--- src/rtl/core_pkg.sv ---
// Types and constants shared by the pipeline sequencer and the pipeline registers.
package core_pkg;

  localparam logic [4:0] REG_X0 = 5'd0;

  typedef enum logic [1:0] {
    StRun       = 2'd0,
    StDmemWait  = 2'd1,
    StRedirPend = 2'd2
  } hazard_state_e;

  typedef struct packed {
    logic en;
    logic flush;
  } stage_ctrl_t;

endpackage

--- src/rtl/sat_counter.sv ---
// Up-counter that sticks at all-ones instead of wrapping.
module sat_counter #(
  parameter int unsigned Width = 8
) (
  input  logic             clk_i,
  input  logic             rst_ni,
  input  logic             inc_i,
  output logic [Width-1:0] count_o
);

  logic [Width-1:0] count_q, count_d;

  always_comb begin
    count_d = count_q;
    if (inc_i && (count_q != '1)) begin
      count_d = count_q + Width'(1);
    end
  end

  always_ff @(posedge clk_i or negedge rst_ni) begin
    if (!rst_ni) begin
      count_q <= '0;
    end else begin
      count_q <= count_d;
    end
  end

  assign count_o = count_q;

endmodule

--- src/rtl/hazard_ctrl.sv ---
// Pipeline sequencer: load-use / branch / fetch-wait / dmem-wait handling for the 5-stage core,
// with PC redirect generation and stall/flush performance counters.
module hazard_ctrl
  import core_pkg::*;
#(
  parameter int unsigned CNT_W        = 32,
  parameter int unsigned DMEM_TIMEOUT = 255
) (
  input  logic             clk,
  input  logic             rst,
  input  logic [4:0]       ID_rs1,
  input  logic [4:0]       ID_rs2,
  input  logic             ID_uses_rs1,
  input  logic             ID_uses_rs2,
  input  logic [4:0]       EX_rd,
  input  logic             EX_MemRead,
  input  logic             EX_branch_taken,
  input  logic [31:0]      EX_target,
  input  logic             imem_ready,
  input  logic             dmem_req,
  input  logic             dmem_ready,
  output logic             PC_en,
  output logic             IF_ID_en,
  output logic             IF_ID_flush,
  output logic             ID_EX_en,
  output logic             ID_EX_flush,
  output logic             EX_MEM_en,
  output logic             MEM_WB_en,
  output logic             redirect_valid,
  output logic [31:0]      redirect_pc,
  output logic             bus_err,
  output logic [CNT_W-1:0] stall_cycles,
  output logic [CNT_W-1:0] flush_count
);

  localparam int unsigned WaitW = $clog2(DMEM_TIMEOUT + 1);
  localparam logic [WaitW-1:0] WaitMax = WaitW'(DMEM_TIMEOUT);

  hazard_state_e    state_q, state_d;
  logic             resume_q, resume_d;
  logic [31:0]      redir_pc_q, redir_pc_d;
  logic [WaitW-1:0] wait_q, wait_d, wait_inc;
  logic             bus_err_q, bus_err_d;

  stage_ctrl_t if_id, id_ex;
  logic        pc_en, ex_mem_en, mem_wb_en;
  logic        redir_valid;
  logic [31:0] redir_pc;
  logic        freeze, resume_redir, load_use, flush_inc, stall_inc;

  assign load_use = EX_MemRead && (EX_rd != REG_X0) &&
                    ((ID_uses_rs1 && (ID_rs1 == EX_rd)) ||
                     (ID_uses_rs2 && (ID_rs2 == EX_rd)));

  assign wait_inc = (wait_q == WaitMax) ? wait_q : wait_q + WaitW'(1);

  // resume_q remembers whether a dmem freeze interrupted a pending redirect.
  always_comb begin
    freeze       = dmem_req && !dmem_ready;
    resume_redir = 1'b0;
    case (state_q)
      StDmemWait: begin
        freeze       = !dmem_ready;
        resume_redir = resume_q;
      end
      StRedirPend: resume_redir = 1'b1;
      default: ;
    endcase
  end

  always_comb begin
    pc_en       = 1'b1;
    if_id       = '{en: 1'b1, flush: 1'b0};
    id_ex       = '{en: 1'b1, flush: 1'b0};
    ex_mem_en   = 1'b1;
    mem_wb_en   = 1'b1;
    redir_valid = 1'b0;
    redir_pc    = '0;
    state_d     = StRun;
    resume_d    = 1'b0;
    redir_pc_d  = redir_pc_q;
    wait_d      = '0;
    bus_err_d   = bus_err_q;
    flush_inc   = 1'b0;

    if (freeze) begin
      pc_en     = 1'b0;
      if_id.en  = 1'b0;
      id_ex.en  = 1'b0;
      ex_mem_en = 1'b0;
      mem_wb_en = 1'b0;
      state_d   = StDmemWait;
      resume_d  = resume_redir;
      wait_d    = wait_inc;
      if (wait_inc == WaitMax) begin
        bus_err_d = 1'b1;
      end
    end else if (EX_branch_taken) begin
      // Also covers a load-use in ID: that instruction is wrong-path and gets flushed.
      if_id.flush = 1'b1;
      id_ex.flush = 1'b1;
      redir_valid = 1'b1;
      redir_pc    = EX_target;
      flush_inc   = 1'b1;
      if (!imem_ready) begin
        state_d    = StRedirPend;
        redir_pc_d = EX_target;
      end
    end else if (resume_redir) begin
      if_id.flush = 1'b1;
      redir_valid = 1'b1;
      redir_pc    = redir_pc_q;
      if (!imem_ready) begin
        state_d = StRedirPend;
      end
    end else if (load_use) begin
      pc_en       = 1'b0;
      if_id.en    = 1'b0;
      id_ex.flush = 1'b1;
    end else if (!imem_ready) begin
      pc_en       = 1'b0;
      if_id.flush = 1'b1;
    end

    // Reset acts on the outputs immediately, not only after the next edge.
    if (!rst) begin
      pc_en       = 1'b0;
      if_id       = '{en: 1'b0, flush: 1'b1};
      id_ex       = '{en: 1'b0, flush: 1'b1};
      ex_mem_en   = 1'b0;
      mem_wb_en   = 1'b0;
      redir_valid = 1'b0;
      redir_pc    = '0;
      flush_inc   = 1'b0;
    end
  end

  always_ff @(posedge clk or negedge rst) begin
    if (!rst) begin
      state_q    <= StRun;
      resume_q   <= 1'b0;
      redir_pc_q <= '0;
      wait_q     <= '0;
      bus_err_q  <= 1'b0;
    end else begin
      state_q    <= state_d;
      resume_q   <= resume_d;
      redir_pc_q <= redir_pc_d;
      wait_q     <= wait_d;
      bus_err_q  <= bus_err_d;
    end
  end

  assign stall_inc = !pc_en;

  sat_counter #(
    .Width(CNT_W)
  ) u_stall_cnt (
    .clk_i  (clk),
    .rst_ni (rst),
    .inc_i  (stall_inc),
    .count_o(stall_cycles)
  );

  sat_counter #(
    .Width(CNT_W)
  ) u_flush_cnt (
    .clk_i  (clk),
    .rst_ni (rst),
    .inc_i  (flush_inc),
    .count_o(flush_count)
  );

  assign PC_en          = pc_en;
  assign IF_ID_en       = if_id.en;
  assign IF_ID_flush    = if_id.flush;
  assign ID_EX_en       = id_ex.en;
  assign ID_EX_flush    = id_ex.flush;
  assign EX_MEM_en      = ex_mem_en;
  assign MEM_WB_en      = mem_wb_en;
  assign redirect_valid = redir_valid;
  assign redirect_pc    = redir_pc;
  assign bus_err        = bus_err_q;

endmodule

--- config.mk ---
export PLATFORM = asap7
export DESIGN_NAME = hazard_ctrl
export DESIGN_NICKNAME = d
export VERILOG_FILES = /design/src/rtl/core_pkg.sv /design/src/rtl/sat_counter.sv /design/src/rtl/hazard_ctrl.sv
export SDC_FILE = /design/constraint.sdc
export NUM_CORES = 1
export LEC_CHECK = 0
export BUFFER_PORTS_ARGS = -buffer_cell BUFx3_ASAP7_75t_R
export CORE_ASPECT_RATIO = 0.75
export CORE_MARGIN = 0.5
export CORE_UTILIZATION = 41
export CORNER = BC
export CTS_CLUSTER_SIZE = 12
export DETAILED_ROUTE_END_ITERATION = 7
export SLEW_MARGIN = 15
export SYNTH_ARGS = -nofsm -noshare
export SYNTH_HDL_FRONTEND = slang
export SYNTH_SLANG_ARGS = --single-unit
--- constraint.sdc ---
# times in ps, capacitances in fF
create_clock -name clk -period 380 [get_ports clk]
set_input_delay 19 -clock clk [delete_from_list [all_inputs] [get_ports clk]]
set_output_delay 19 -clock clk [all_outputs]
set_load 0.5 [all_outputs]
==> run_results.csv, run 1 <==
group,metric,value,unit
worst_setup_path,critPathArrivalTime,301,ps
sta,final.period_utilization,84.3,%
worst_setup_path,worst-setup-path-type,"reg2out",
run,drv_cap,0,
power,totalPowerFinal,1130,uW
detailed_routing,drt-total-wl,1810,um
placed_design,gp_congestion,0.551,
floorplan,die_width,17.7,um
logic_synthesis,synth_top_area_share,47.9,%
detailed_routing,routed-wl-m4,160,um
grt,grt_usage,9.30,%
logic_synthesis,yosys.area.top_type,"DFFASRHQNx1",
clock_network,cts_resized,0,
floorplan,core-area,206,um^2
clock_network,numCtsBuffers,9,
worst_setup_path,crit_required,361,ps
logic_synthesis,yosys.area_share.adder,0,%
placed_design,dp.final_hpwl,1280,um
logic_synthesis,synth_comb_area_leader,"simple AND/OR/NAND/NOR gates",
sta,whs,-16.9,ps
detailed_routing,vias,6572,
power,max-vdd-ir-drop,6.36,mV
logic_synthesis,synth-simple-area-share,20.5,%
worst_setup_path,cp_cell_sequence,"INVx1 > AO21x1 > AO21x1 > INVx1 > AND2x2 > OA211x2 > BUFx3",
logic_synthesis,synth.avg_cell_area,0.147,um^2
placed_design,io_buffer_count,160,
clock_network,cts_tree,"done",
grt,grt_overflow,0,
logic_synthesis,postSynthCellCount,580,
worst_setup_path,reg2regPathDepth,7,
logic_synthesis,netlist-cell-type-count,28,
sta,fin_setup_tns,0,ps
worst_setup_path,r2r_start,"u_flush_cnt.count_o[0]$_DFFE_PN0P_",
worst_setup_path,end_kind,"primary output",
cells_and_area,fin_util,55.1,%
power,power_density,9980,mW/mm^2
clock_network,htreeDepth,3,
detailed_routing,drt_iter0_markers,187,
grt,grt_pass1_wl,2910,um
detailed_routing,firstDrtPassIters,3,
grt,grt_pass1_vias,6153,
floorplan,initial_core_util,41.5,%
detailed_routing,m3_length,869,um
floorplan,top_level_ports,161,
logic_synthesis,synth_xor_area_share,10.4,%
worst_setup_path,slowest_stage,"DFFASRHQNx1",
sta,min_period,320,ps
logic_synthesis,synth_area_leaders,"DFFASRHQNx1 48%, XNOR2x2 8.4%, OR3x1 4.8%, INVx1 4.2%, AO21x1 4.1%",
worst_setup_path,worst-path-max-fanout,27,
sta,fmax,3120,MHz
detailed_routing,drc,0,
power,leakage,0.0620,uW
detailed_routing,wl_per_cell,1.78,um
clock_network,clkSinkCount,108,
cells_and_area,final_common_cell,"BUFx3",
sta,slew-limit-headroom,-10.6,%
run_status,status,"complete, but fails checks",
cells_and_area,fin_cells,1016,
sta,report.final.slew_viol_count,30,
detailed_routing,ant_nets,0,
logic_synthesis,seq_area_frac_synth,47.9,%
sta,tightest_slew,354,ps
floorplan,die_h,13.5,um
sta,setup_violations,0,
cells_and_area,area_growth,32.9,%
clock_network,clockBufferDepth,2,
clock_network,clock_latency,52,ps
cells_and_area,final_cell_mix,"162 x BUFx3, 108 x DFFASRHQNx1, 108 x TIEHIx1",
worst_setup_path,rrSetupSlack,66,ps
grt,grt_max_degree,110,
clock_network,clk_pin_slew,25,ps
run_status,violations,"hold timing, slew limit",
detailed_routing,viasPerCell,6.47,
logic_synthesis,synth_area,85.5,um^2
worst_hold_path,hold_class,"in2async",
floorplan,placementRows,46,
logic_synthesis,ys_warn_count,1,
clock_network,root_buffer,"BUFx4",
logic_synthesis,synth_seq_cells,108,
detailed_routing,wl_m2,730,um
logic_synthesis,synth-compound-area-share,14.6,%
floorplan,die_area,239,um^2
sta,rsz0062_at_grt,"false",
placed_design,place_inst,917,
worst_setup_path,r2r_end,"u_flush_cnt.count_o[29]$_DFFE_PN0P_",
sta,hold_viol,7,
worst_setup_path,startpoint_type,"flop",
cells_and_area,drive_gt1_share,42.4,%
sta,fin_skew,4.74,ps
cells_and_area,insertedDiodeCount,0,
worst_setup_path,slowest_delay,45,ps
cells_and_area,fin_nets,975,
-- cell families (layout without fill, tap and decap cells) --
family,after synthesis,count (layout)
AOI/OAI and AO/OA,116,116
xor gates and xnor gates,55,55
buffers and inverters,109,346
DFF,108,108
other,1,108
and+or+nand+nor,191,191
-- metrics by stage --
stage          cell area [um^2]  worst slack (ps)  hold WS [ps]
2_1_floorplan              90.1              83.8          2.10
3_3_place_gp                105              74.0          33.5
3_5_place_dp                105              68.6          33.8
4_1_cts                     113              60.7         0.354
5_1_grt                     114              44.6         0.147
6_report                    114              59.7         -16.9
-- cell type report --
type                       count  area [um^2]
inverter                      82         3.59
fill                        1061         92.4
timing repair buffer         248         20.7
clock buffer                  11         1.33
multi-input combinational    362         38.9
tie                          108         4.72
sequential                   108         40.9
clock inverter                 5        0.700
tap                           92         2.68
-- power breakdown --
part           switching (uW)  internal, uW
Sequential               70.8           441
Clock                     153          97.2
Combinational             146           225
-- registers in the layout (all words and copies together), names as in the netlist --
| signal | cells |
|---|---|
| bus_err | 1 |
| state_q | 2 |
| redir_pc_q | 32 |
| u_flush_cnt.count_o | 32 |
| u_stall_cnt.count_o | 32 |
| resume_q | 1 |
| wait_q | 8 |
-- per-layer routing --
| metal | global-route usage, % | part of all wire, % | vias to the layer above |
|---|---|---|---|
| M1 | - | - | 2486 |
| M2 | 22.4 | 40 | 3627 |
| M3 | 17.8 | 48 | 374 |
| M4 | 3.51 | 8.8 | 85 |
| M5 | 1.92 | 2.8 | 0 |
| M6 | 0 | 0 | 0 |
| M7 | 0 | 0 | - |
-- worst max-delay path: cells and delay by family, from the launching register on --
| kind | cells | cell delay (ps) |
|---|---|---|
| compound gates | 3 | 101 |
| buf+inv | 3 | 57 |
| flops | 1 | 45 |
| simple gates | 1 | 39 |
-- repair_timing --
| action | CTS | global route |
|---|---|---|
| hold buffers | 72 | 11 |
| setup buffers | 0 | 0 |
| hold endpoints to repair | 55 | 11 |
-- Yosys cell counts, drive strengths merged --
master,n
DFFASRHQN,108
INV,82
OR3,47
XNOR2,47
AO21,40
NAND2,39
NOR2,38
OA211,29
BUF,27
OR4,20
OAI21,19
AND2,18
OA21,13
OR5,12
AOI21,11
OR2,10
XOR2,8
AND3,3
AO211,2
NOR3,2
AND4,1
AND5,1
AO222,1
OAI22,1
TIEHI,1
-- worst max path at each step --
stage                                  startpoint                                  end  slack [ps]  depth (start not counted)
2_1_floorplan  u_flush_cnt.count_o[0]$_DFFE_PN0P_  u_flush_cnt.count_o[29]$_DFFE_PN0P_          84                          8
3_3_place_gp   u_flush_cnt.count_o[0]$_DFFE_PN0P_  u_flush_cnt.count_o[29]$_DFFE_PN0P_          74                          7
3_5_place_dp   u_flush_cnt.count_o[0]$_DFFE_PN0P_  u_flush_cnt.count_o[29]$_DFFE_PN0P_          69                          7
4_1_cts                      state_q[0]$_DFF_PN0_                      redirect_pc[16]          61                          7
5_1_grt                      state_q[0]$_DFF_PN0_                      redirect_pc[10]          45                          7
6_report                     state_q[0]$_DFF_PN0_                      redirect_pc[18]          60                          7
Power figures use the tool's default switching activity.
==> run 2, diff against run 1 <==
--- a/config.mk
+++ b/config.mk
@@ -12,6 +12,7 @@
 export CORNER = BC
 export CTS_CLUSTER_SIZE = 12
 export DETAILED_ROUTE_END_ITERATION = 7
+export PLACE_DENSITY = 0.67
 export SLEW_MARGIN = 15
 export SYNTH_ARGS = -nofsm -noshare
 export SYNTH_HDL_FRONTEND = slang
==> constraint.sdc (replaced) <==
# times in ps, capacitances in fF
create_clock -name clk -period 283 [get_ports clk]
set_input_delay 14.15 -clock clk [delete_from_list [all_inputs] [get_ports clk]]
set_output_delay 14.15 -clock clk [all_outputs]
set_load 0.5 [all_outputs]
==> run_results.csv, run 2 (synthesis results as in run 1) <==
group,metric,value,unit
worst_setup_path,r2r_start,"u_stall_cnt.count_o[2]$_DFFE_PN0P_",
clock_network,cts_tree,"done",
cells_and_area,final_cell_mix,"182 x BUFx3, 108 x DFFASRHQNx1, 108 x TIEHIx1",
clock_network,clk_pin_slew,26,ps
clock_network,htreeDepth,3,
sta,hold_viol,0,
detailed_routing,wl_per_cell,1.63,um
floorplan,die_area,239,um^2
worst_setup_path,critPathArrivalTime,318,ps
worst_setup_path,rrSetupSlack,4,ps
power,max-vdd-ir-drop,7.96,mV
sta,fin_setup_tns,0,ps
detailed_routing,wl_m2,717,um
sta,rsz0062_at_grt,"false",
power,sw_frac_of_total,33.2,%
clock_network,numCtsBuffers,9,
power,pwr-share-clk,20.4,%
power,pwr-share-seq,42.6,%
clock_network,root_buffer,"BUFx4",
floorplan,die_width,17.7,um
cells_and_area,insertedDiodeCount,0,
placed_design,dp.final_hpwl,1220,um
worst_setup_path,r2r_end,"u_stall_cnt.count_o[26]$_DFFE_PN0P_",
detailed_routing,routed-wl-m4,174,um
sta,slew-limit-headroom,53.7,%
sta,setup_violations,0,
power,combPwrFrac,37.0,%
worst_setup_path,critical-path-top-delay-family,"simple AND/OR/NAND/NOR gates",
power,power_density,13300,mW/mm^2
grt,grt_pass1_wl,2840,um
grt,grt_usage,9.02,%
detailed_routing,viasPerCell,6.34,
grt,grt_max_degree,109,
floorplan,placementRows,46,
grt,grt_pass1_vias,6190,
floorplan,initial_core_util,41.5,%
worst_hold_path,hold_class,"in2async",
power,leakage,0.0648,uW
sta,final.period_utilization,98.7,%
clock_network,clkSinkCount,108,
placed_design,gp_congestion,0.540,
placed_design,io_buffer_count,160,
sta,tightest_slew,148,ps
worst_setup_path,crit_required,321,ps
worst_setup_path,critical_path_buf_inv_count,1,
clock_network,clock_latency,53,ps
worst_setup_path,slowest_delay,50,ps
placed_design,dp_slack,3.14,ps
run_status,status,"finished, final reports clean",
grt,grt_overflow,0,
cells_and_area,fin_nets,1014,
cells_and_area,final_common_cell,"BUFx3",
detailed_routing,drc,0,
cells_and_area,drive_gt1_share,44.9,%
detailed_routing,m3_length,783,um
floorplan,top_level_ports,161,
detailed_routing,firstDrtPassIters,3,
sta,min_period,279,ps
worst_setup_path,worst-setup-path-type,"reg2reg",
detailed_routing,maxUsedRoutingLayer,"M5",
detailed_routing,drt_iter0_markers,170,
floorplan,die_h,13.5,um
sta,fin_ws,3.54,ps
detailed_routing,vias,6687,
worst_setup_path,cp_cell_sequence,"OR4x1 > OR5x1 > OR5x1 > NOR3x1 > AO21x1 > BUFx6f > OR2x2 > XNOR2x2",
worst_setup_path,end_kind,"flop",
worst_setup_path,slowest_stage,"DFFASRHQNx1",
cells_and_area,area_growth,36.9,%
power,power.switching,518,uW
worst_setup_path,worst-path-max-fanout,30,
power,p_int,1040,uW
sta,report.final.slew_viol_count,0,
floorplan,core-area,206,um^2
run,drv_cap,0,
worst_setup_path,startpoint_type,"flop",
detailed_routing,drt-total-wl,1720,um
worst_setup_path,cp_common_cell,"OR5x1",
worst_setup_path,reg2regPathDepth,8,
sta,fin_skew,5.71,ps
clock_network,clockBufferDepth,2,
detailed_routing,ant_nets,0,
sta,fmax,3580,MHz
run 2: power groups by stage:
stage          Clock [uW]  Sequential (uW)  Combinational [uW]
3_3_place_gp            0              677                 516
4_1_cts               326              663                 573
2_1_floorplan           0              689                 302
3_5_place_dp            0              678                 518
6_report              318              663                 575
5_1_grt               339              670                 603
run 2: metrics by stage:
stage | hold slack, ps | instances | utilization (%) | instance area, um^2 | total power [uW]
floorplan | -2.75 | 687 | - | 90.1 | 990
global placement | 28.8 | 933 | 51.9 | 107 | 1190
detailed placement | 28.8 | 933 | 51.9 | 107 | 1200
CTS | 4.20 | 1051 | 56.7 | 117 | 1560
global route | 5.49 | 1055 | 56.8 | 117 | 1610
finish | 2.01 | 1055 | 56.8 | 117 | 1560
run 2: timing repair:
item,4_1_cts,5_1_grt
hold endpoints to repair,91,0
hold buffers,102,0
pin swaps,0,8
gates resized for setup,2,0
setup buffers,0,4
endpoints found under the setup margin,27,10
run 2: worst max path at each step:
| stage | from | end | slack, ps | cells after the start |
|---|---|---|---|---|
| floorplan | u_flush_cnt.count_o[0]$_DFFE_PN0P_ | u_flush_cnt.count_o[29]$_DFFE_PN0P_ | -2 | 8 |
| global placement | u_flush_cnt.count_o[2]$_DFFE_PN0P_ | u_flush_cnt.count_o[29]$_DFFE_PN0P_ | 5 | 7 |
| detailed placement | u_flush_cnt.count_o[2]$_DFFE_PN0P_ | u_flush_cnt.count_o[29]$_DFFE_PN0P_ | 3 | 7 |
| CTS | u_flush_cnt.count_o[2]$_DFFE_PN0P_ | u_flush_cnt.count_o[28]$_DFFE_PN0P_ | 2 | 7 |
| global route | u_flush_cnt.count_o[1]$_DFFE_PN0P_ | u_flush_cnt.count_o[28]$_DFFE_PN0P_ | 0.02 | 7 |
| finish | u_stall_cnt.count_o[2]$_DFFE_PN0P_ | u_stall_cnt.count_o[26]$_DFFE_PN0P_ | 4 | 8 |
run 2: area by class of cell:
cell class,instances,area (um^2)
Clock buffer,10,0.991
Inverter,82,3.59
Sequential cell,108,40.9
Multi-Input combinational cell,362,39.0
Tap cell,92,2.68
Tie cell,108,4.72
Clock inverter,6,1.30
Fill cell,1142,88.9
Timing Repair Buffer,287,23.8
run 2: tightest hold or removal path: stages:
cell	delay, ps
BUFx2	10
BUFx3	13
BUFx6f	44
run 2: per-layer routing:
metal | global-route usage, % | up-vias
M1 | - | 2563
M2 | 22.2 | 3634
M3 | 16.9 | 409
M4 | 3.11 | 81
M5 | 2.11 | 0
M6 | 0 | 0
M7 | 0 | -
==> run 3, diff against run 2 <==
--- a/config.mk
+++ b/config.mk
@@ -13,6 +13,7 @@
 export CTS_CLUSTER_SIZE = 12
 export DETAILED_ROUTE_END_ITERATION = 7
 export PLACE_DENSITY = 0.67
+export RECOVER_POWER = 50
 export SLEW_MARGIN = 15
 export SYNTH_ARGS = -nofsm -noshare
 export SYNTH_HDL_FRONTEND = slang
==> run_results.csv, run 3 (synthesis results as in run 1) <==
group,metric,value,unit
worst_setup_path,reg2regPathDepth,8,
worst_setup_path,critPathArrivalTime,317,ps
sta,fin_skew,5.60,ps
cells_and_area,fin_util,56.6,%
sta,hold_viol,0,
power,power_density,13300,mW/mm^2
detailed_routing,maxUsedRoutingLayer,"M5",
worst_setup_path,path_depth,8,
sta,setup_violations,0,
sta,report.final.slew_viol_count,109,
grt,grt_pass1_wl,2840,um
detailed_routing,wl_m2,717,um
detailed_routing,firstDrtPassIters,3,
detailed_routing,drc,0,
clock_network,root_buffer,"BUFx4",
worst_setup_path,cp_common_cell,"OR5x1",
worst_setup_path,end_kind,"flop",
run_status,violations,"capacitance limit, slew limit",
clock_network,clkSinkCount,108,
floorplan,initial_core_util,41.5,%
cells_and_area,fin_nets,1014,
worst_setup_path,critical_path_buf_inv_count,1,
cells_and_area,insertedDiodeCount,0,
worst_setup_path,slowest_stage,"DFFASRHQNx1",
worst_setup_path,startpoint_type,"flop",
detailed_routing,ant_nets,0,
cells_and_area,area_growth,36.4,%
clock_network,clk_pin_slew,26,ps
placed_design,gp_congestion,0.540,
placed_design,dp.final_hpwl,1220,um
worst_setup_path,worst-setup-path-type,"reg2reg",
clock_network,htreeDepth,3,
clock_network,cts_tree,"done",
grt,grt_overflow,0,
worst_setup_path,crit_start,"u_stall_cnt.count_o[2]$_DFFE_PN0P_",
worst_setup_path,slowest_delay,50,ps
clock_network,clock_latency,53,ps
cells_and_area,final_common_cell,"BUFx3",
worst_setup_path,critical-path-top-delay-family,"simple AND/OR/NAND/NOR gates",
worst_setup_path,r2r_end,"u_stall_cnt.count_o[26]$_DFFE_PN0P_",
floorplan,die_width,17.7,um
worst_setup_path,rrSetupSlack,4,ps
worst_hold_path,hold_class,"in2reg",
detailed_routing,vias,6664,
sta,tightest_slew,352,ps
placed_design,place_inst,933,
sta,slew-limit-headroom,-10.0,%
sta,final.period_utilization,98.7,%
detailed_routing,routed-wl-m4,169,um
worst_setup_path,crit_path_end,"u_stall_cnt.count_o[26]$_DFFE_PN0P_",
placed_design,io_buffer_count,160,
grt,grt_pass1_vias,6190,
worst_setup_path,crit_required,321,ps
sta,min_period,279,ps
worst_setup_path,cp_cell_sequence,"OR4x1 > OR5x1 > OR5x1 > NOR3x1 > AO21x1 > BUFx6f > OR2x2 > XNOR2x2",
grt,grt_usage,9.02,%
clock_network,numCtsBuffers,9,
floorplan,die_area,239,um^2
cells_and_area,fin_cells,1055,
run_status,status,"complete, but fails checks",
power,leakage,0.0640,uW
grt,grt_max_degree,109,
detailed_routing,m3_length,784,um
floorplan,top_level_ports,161,
floorplan,die_h,13.5,um
floorplan,placementRows,46,
detailed_routing,drt_iter0_markers,173,
clock_network,clockBufferDepth,2,
sta,fmax,3580,MHz
detailed_routing,drt-total-wl,1720,um
power,max-vdd-ir-drop,7.83,mV
sta,rsz0062_at_grt,"false",
floorplan,core-area,206,um^2
run,drv_cap,1,
detailed_routing,wl_per_cell,1.63,um
detailed_routing,viasPerCell,6.32,
worst_setup_path,r2r_start,"u_stall_cnt.count_o[2]$_DFFE_PN0P_",
worst_setup_path,worst-path-max-fanout,30,
cells_and_area,drive_gt1_share,44.9,%
cells_and_area,final_cell_mix,"157 x BUFx3, 129 x BUFx2, 108 x DFFASRHQNx1, 108 x TIEHIx1, 82 x INVx1",
run 3: cell types whose count changed in the layout (fill, tap and decap cells not counted):
cell,change
BUFx3,-25
BUFx6f,-1
BUFx2,+26
run 3: worst min-delay path by stage:
stage                  startpoint                          to  cells after the start
floorplan                     rst         bus_err$_DFFE_PN0P_                      0
global placement     EX_target[7]   redir_pc_q[7]$_DFFE_PN0P_                      2
detailed placement   EX_target[9]   redir_pc_q[9]$_DFFE_PN0P_                      2
CTS                      dmem_req         wait_q[7]$_DFF_PN0_                      4
global route        EX_target[12]  redir_pc_q[12]$_DFFE_PN0P_                      5
finish                   dmem_req         wait_q[7]$_DFF_PN0_                      4
run 3: cell type report:
| type | instances | area (um^2) |
|---|---|---|
| inverters | 82 | 3.59 |
| clock inverters | 6 | 1.30 |
| tie cells | 108 | 4.72 |
| clock buffers | 10 | 0.991 |
| multi-input cells | 362 | 39.0 |
| well taps | 92 | 2.68 |
| fillers | 1150 | 89.3 |
| repair buffers | 287 | 23.4 |
| flip-flops and latches | 108 | 40.9 |
run 3: repair_timing:
action,in CTS,in global routing
resized for setup,2,0
pin swaps,0,8
hold endpoints to repair,91,0
hold buffers,102,0
setup buffers,0,4
setup endpoints to repair,27,10
run 3: layer usage:
metal / vias to the layer above / track usage, %
M1: 2563 / -
M2: 3621 / 22.2
M3: 399 / 16.9
M4: 81 / 3.11
M5: 0 / 2.11
M6: 0 / 0
M7: - / 0
run 3: metrics by stage:
stage | setup slack, ps | area (um^2) | power (uW) | hold slack (ps) | TNS (ps)
2_1_floorplan | -1.54 | 90.1 | 990 | -2.75 | -3.02
6_report | 3.77 | 117 | 1550 | 7.04 | 0
3_3_place_gp | 4.96 | 107 | 1190 | 28.8 | 0
3_5_place_dp | 3.14 | 107 | 1200 | 28.8 | 0
5_1_grt | 0.0163 | 117 | 1610 | 5.49 | 0
4_1_cts | 2.49 | 117 | 1560 | 4.20 | 0
run 3: worst min-delay path, cell delays in order:
cell     delay (ps)
BUFx3            11
AO21x1           17
NAND2x1          20
AOI21x1           9
run 3: where the power goes:
part           switching (uW)  internal (uW)  leakage, uW
sequential               72.0            593       0.0126
clock                     216            102      0.00127
combinational             228            338       0.0501
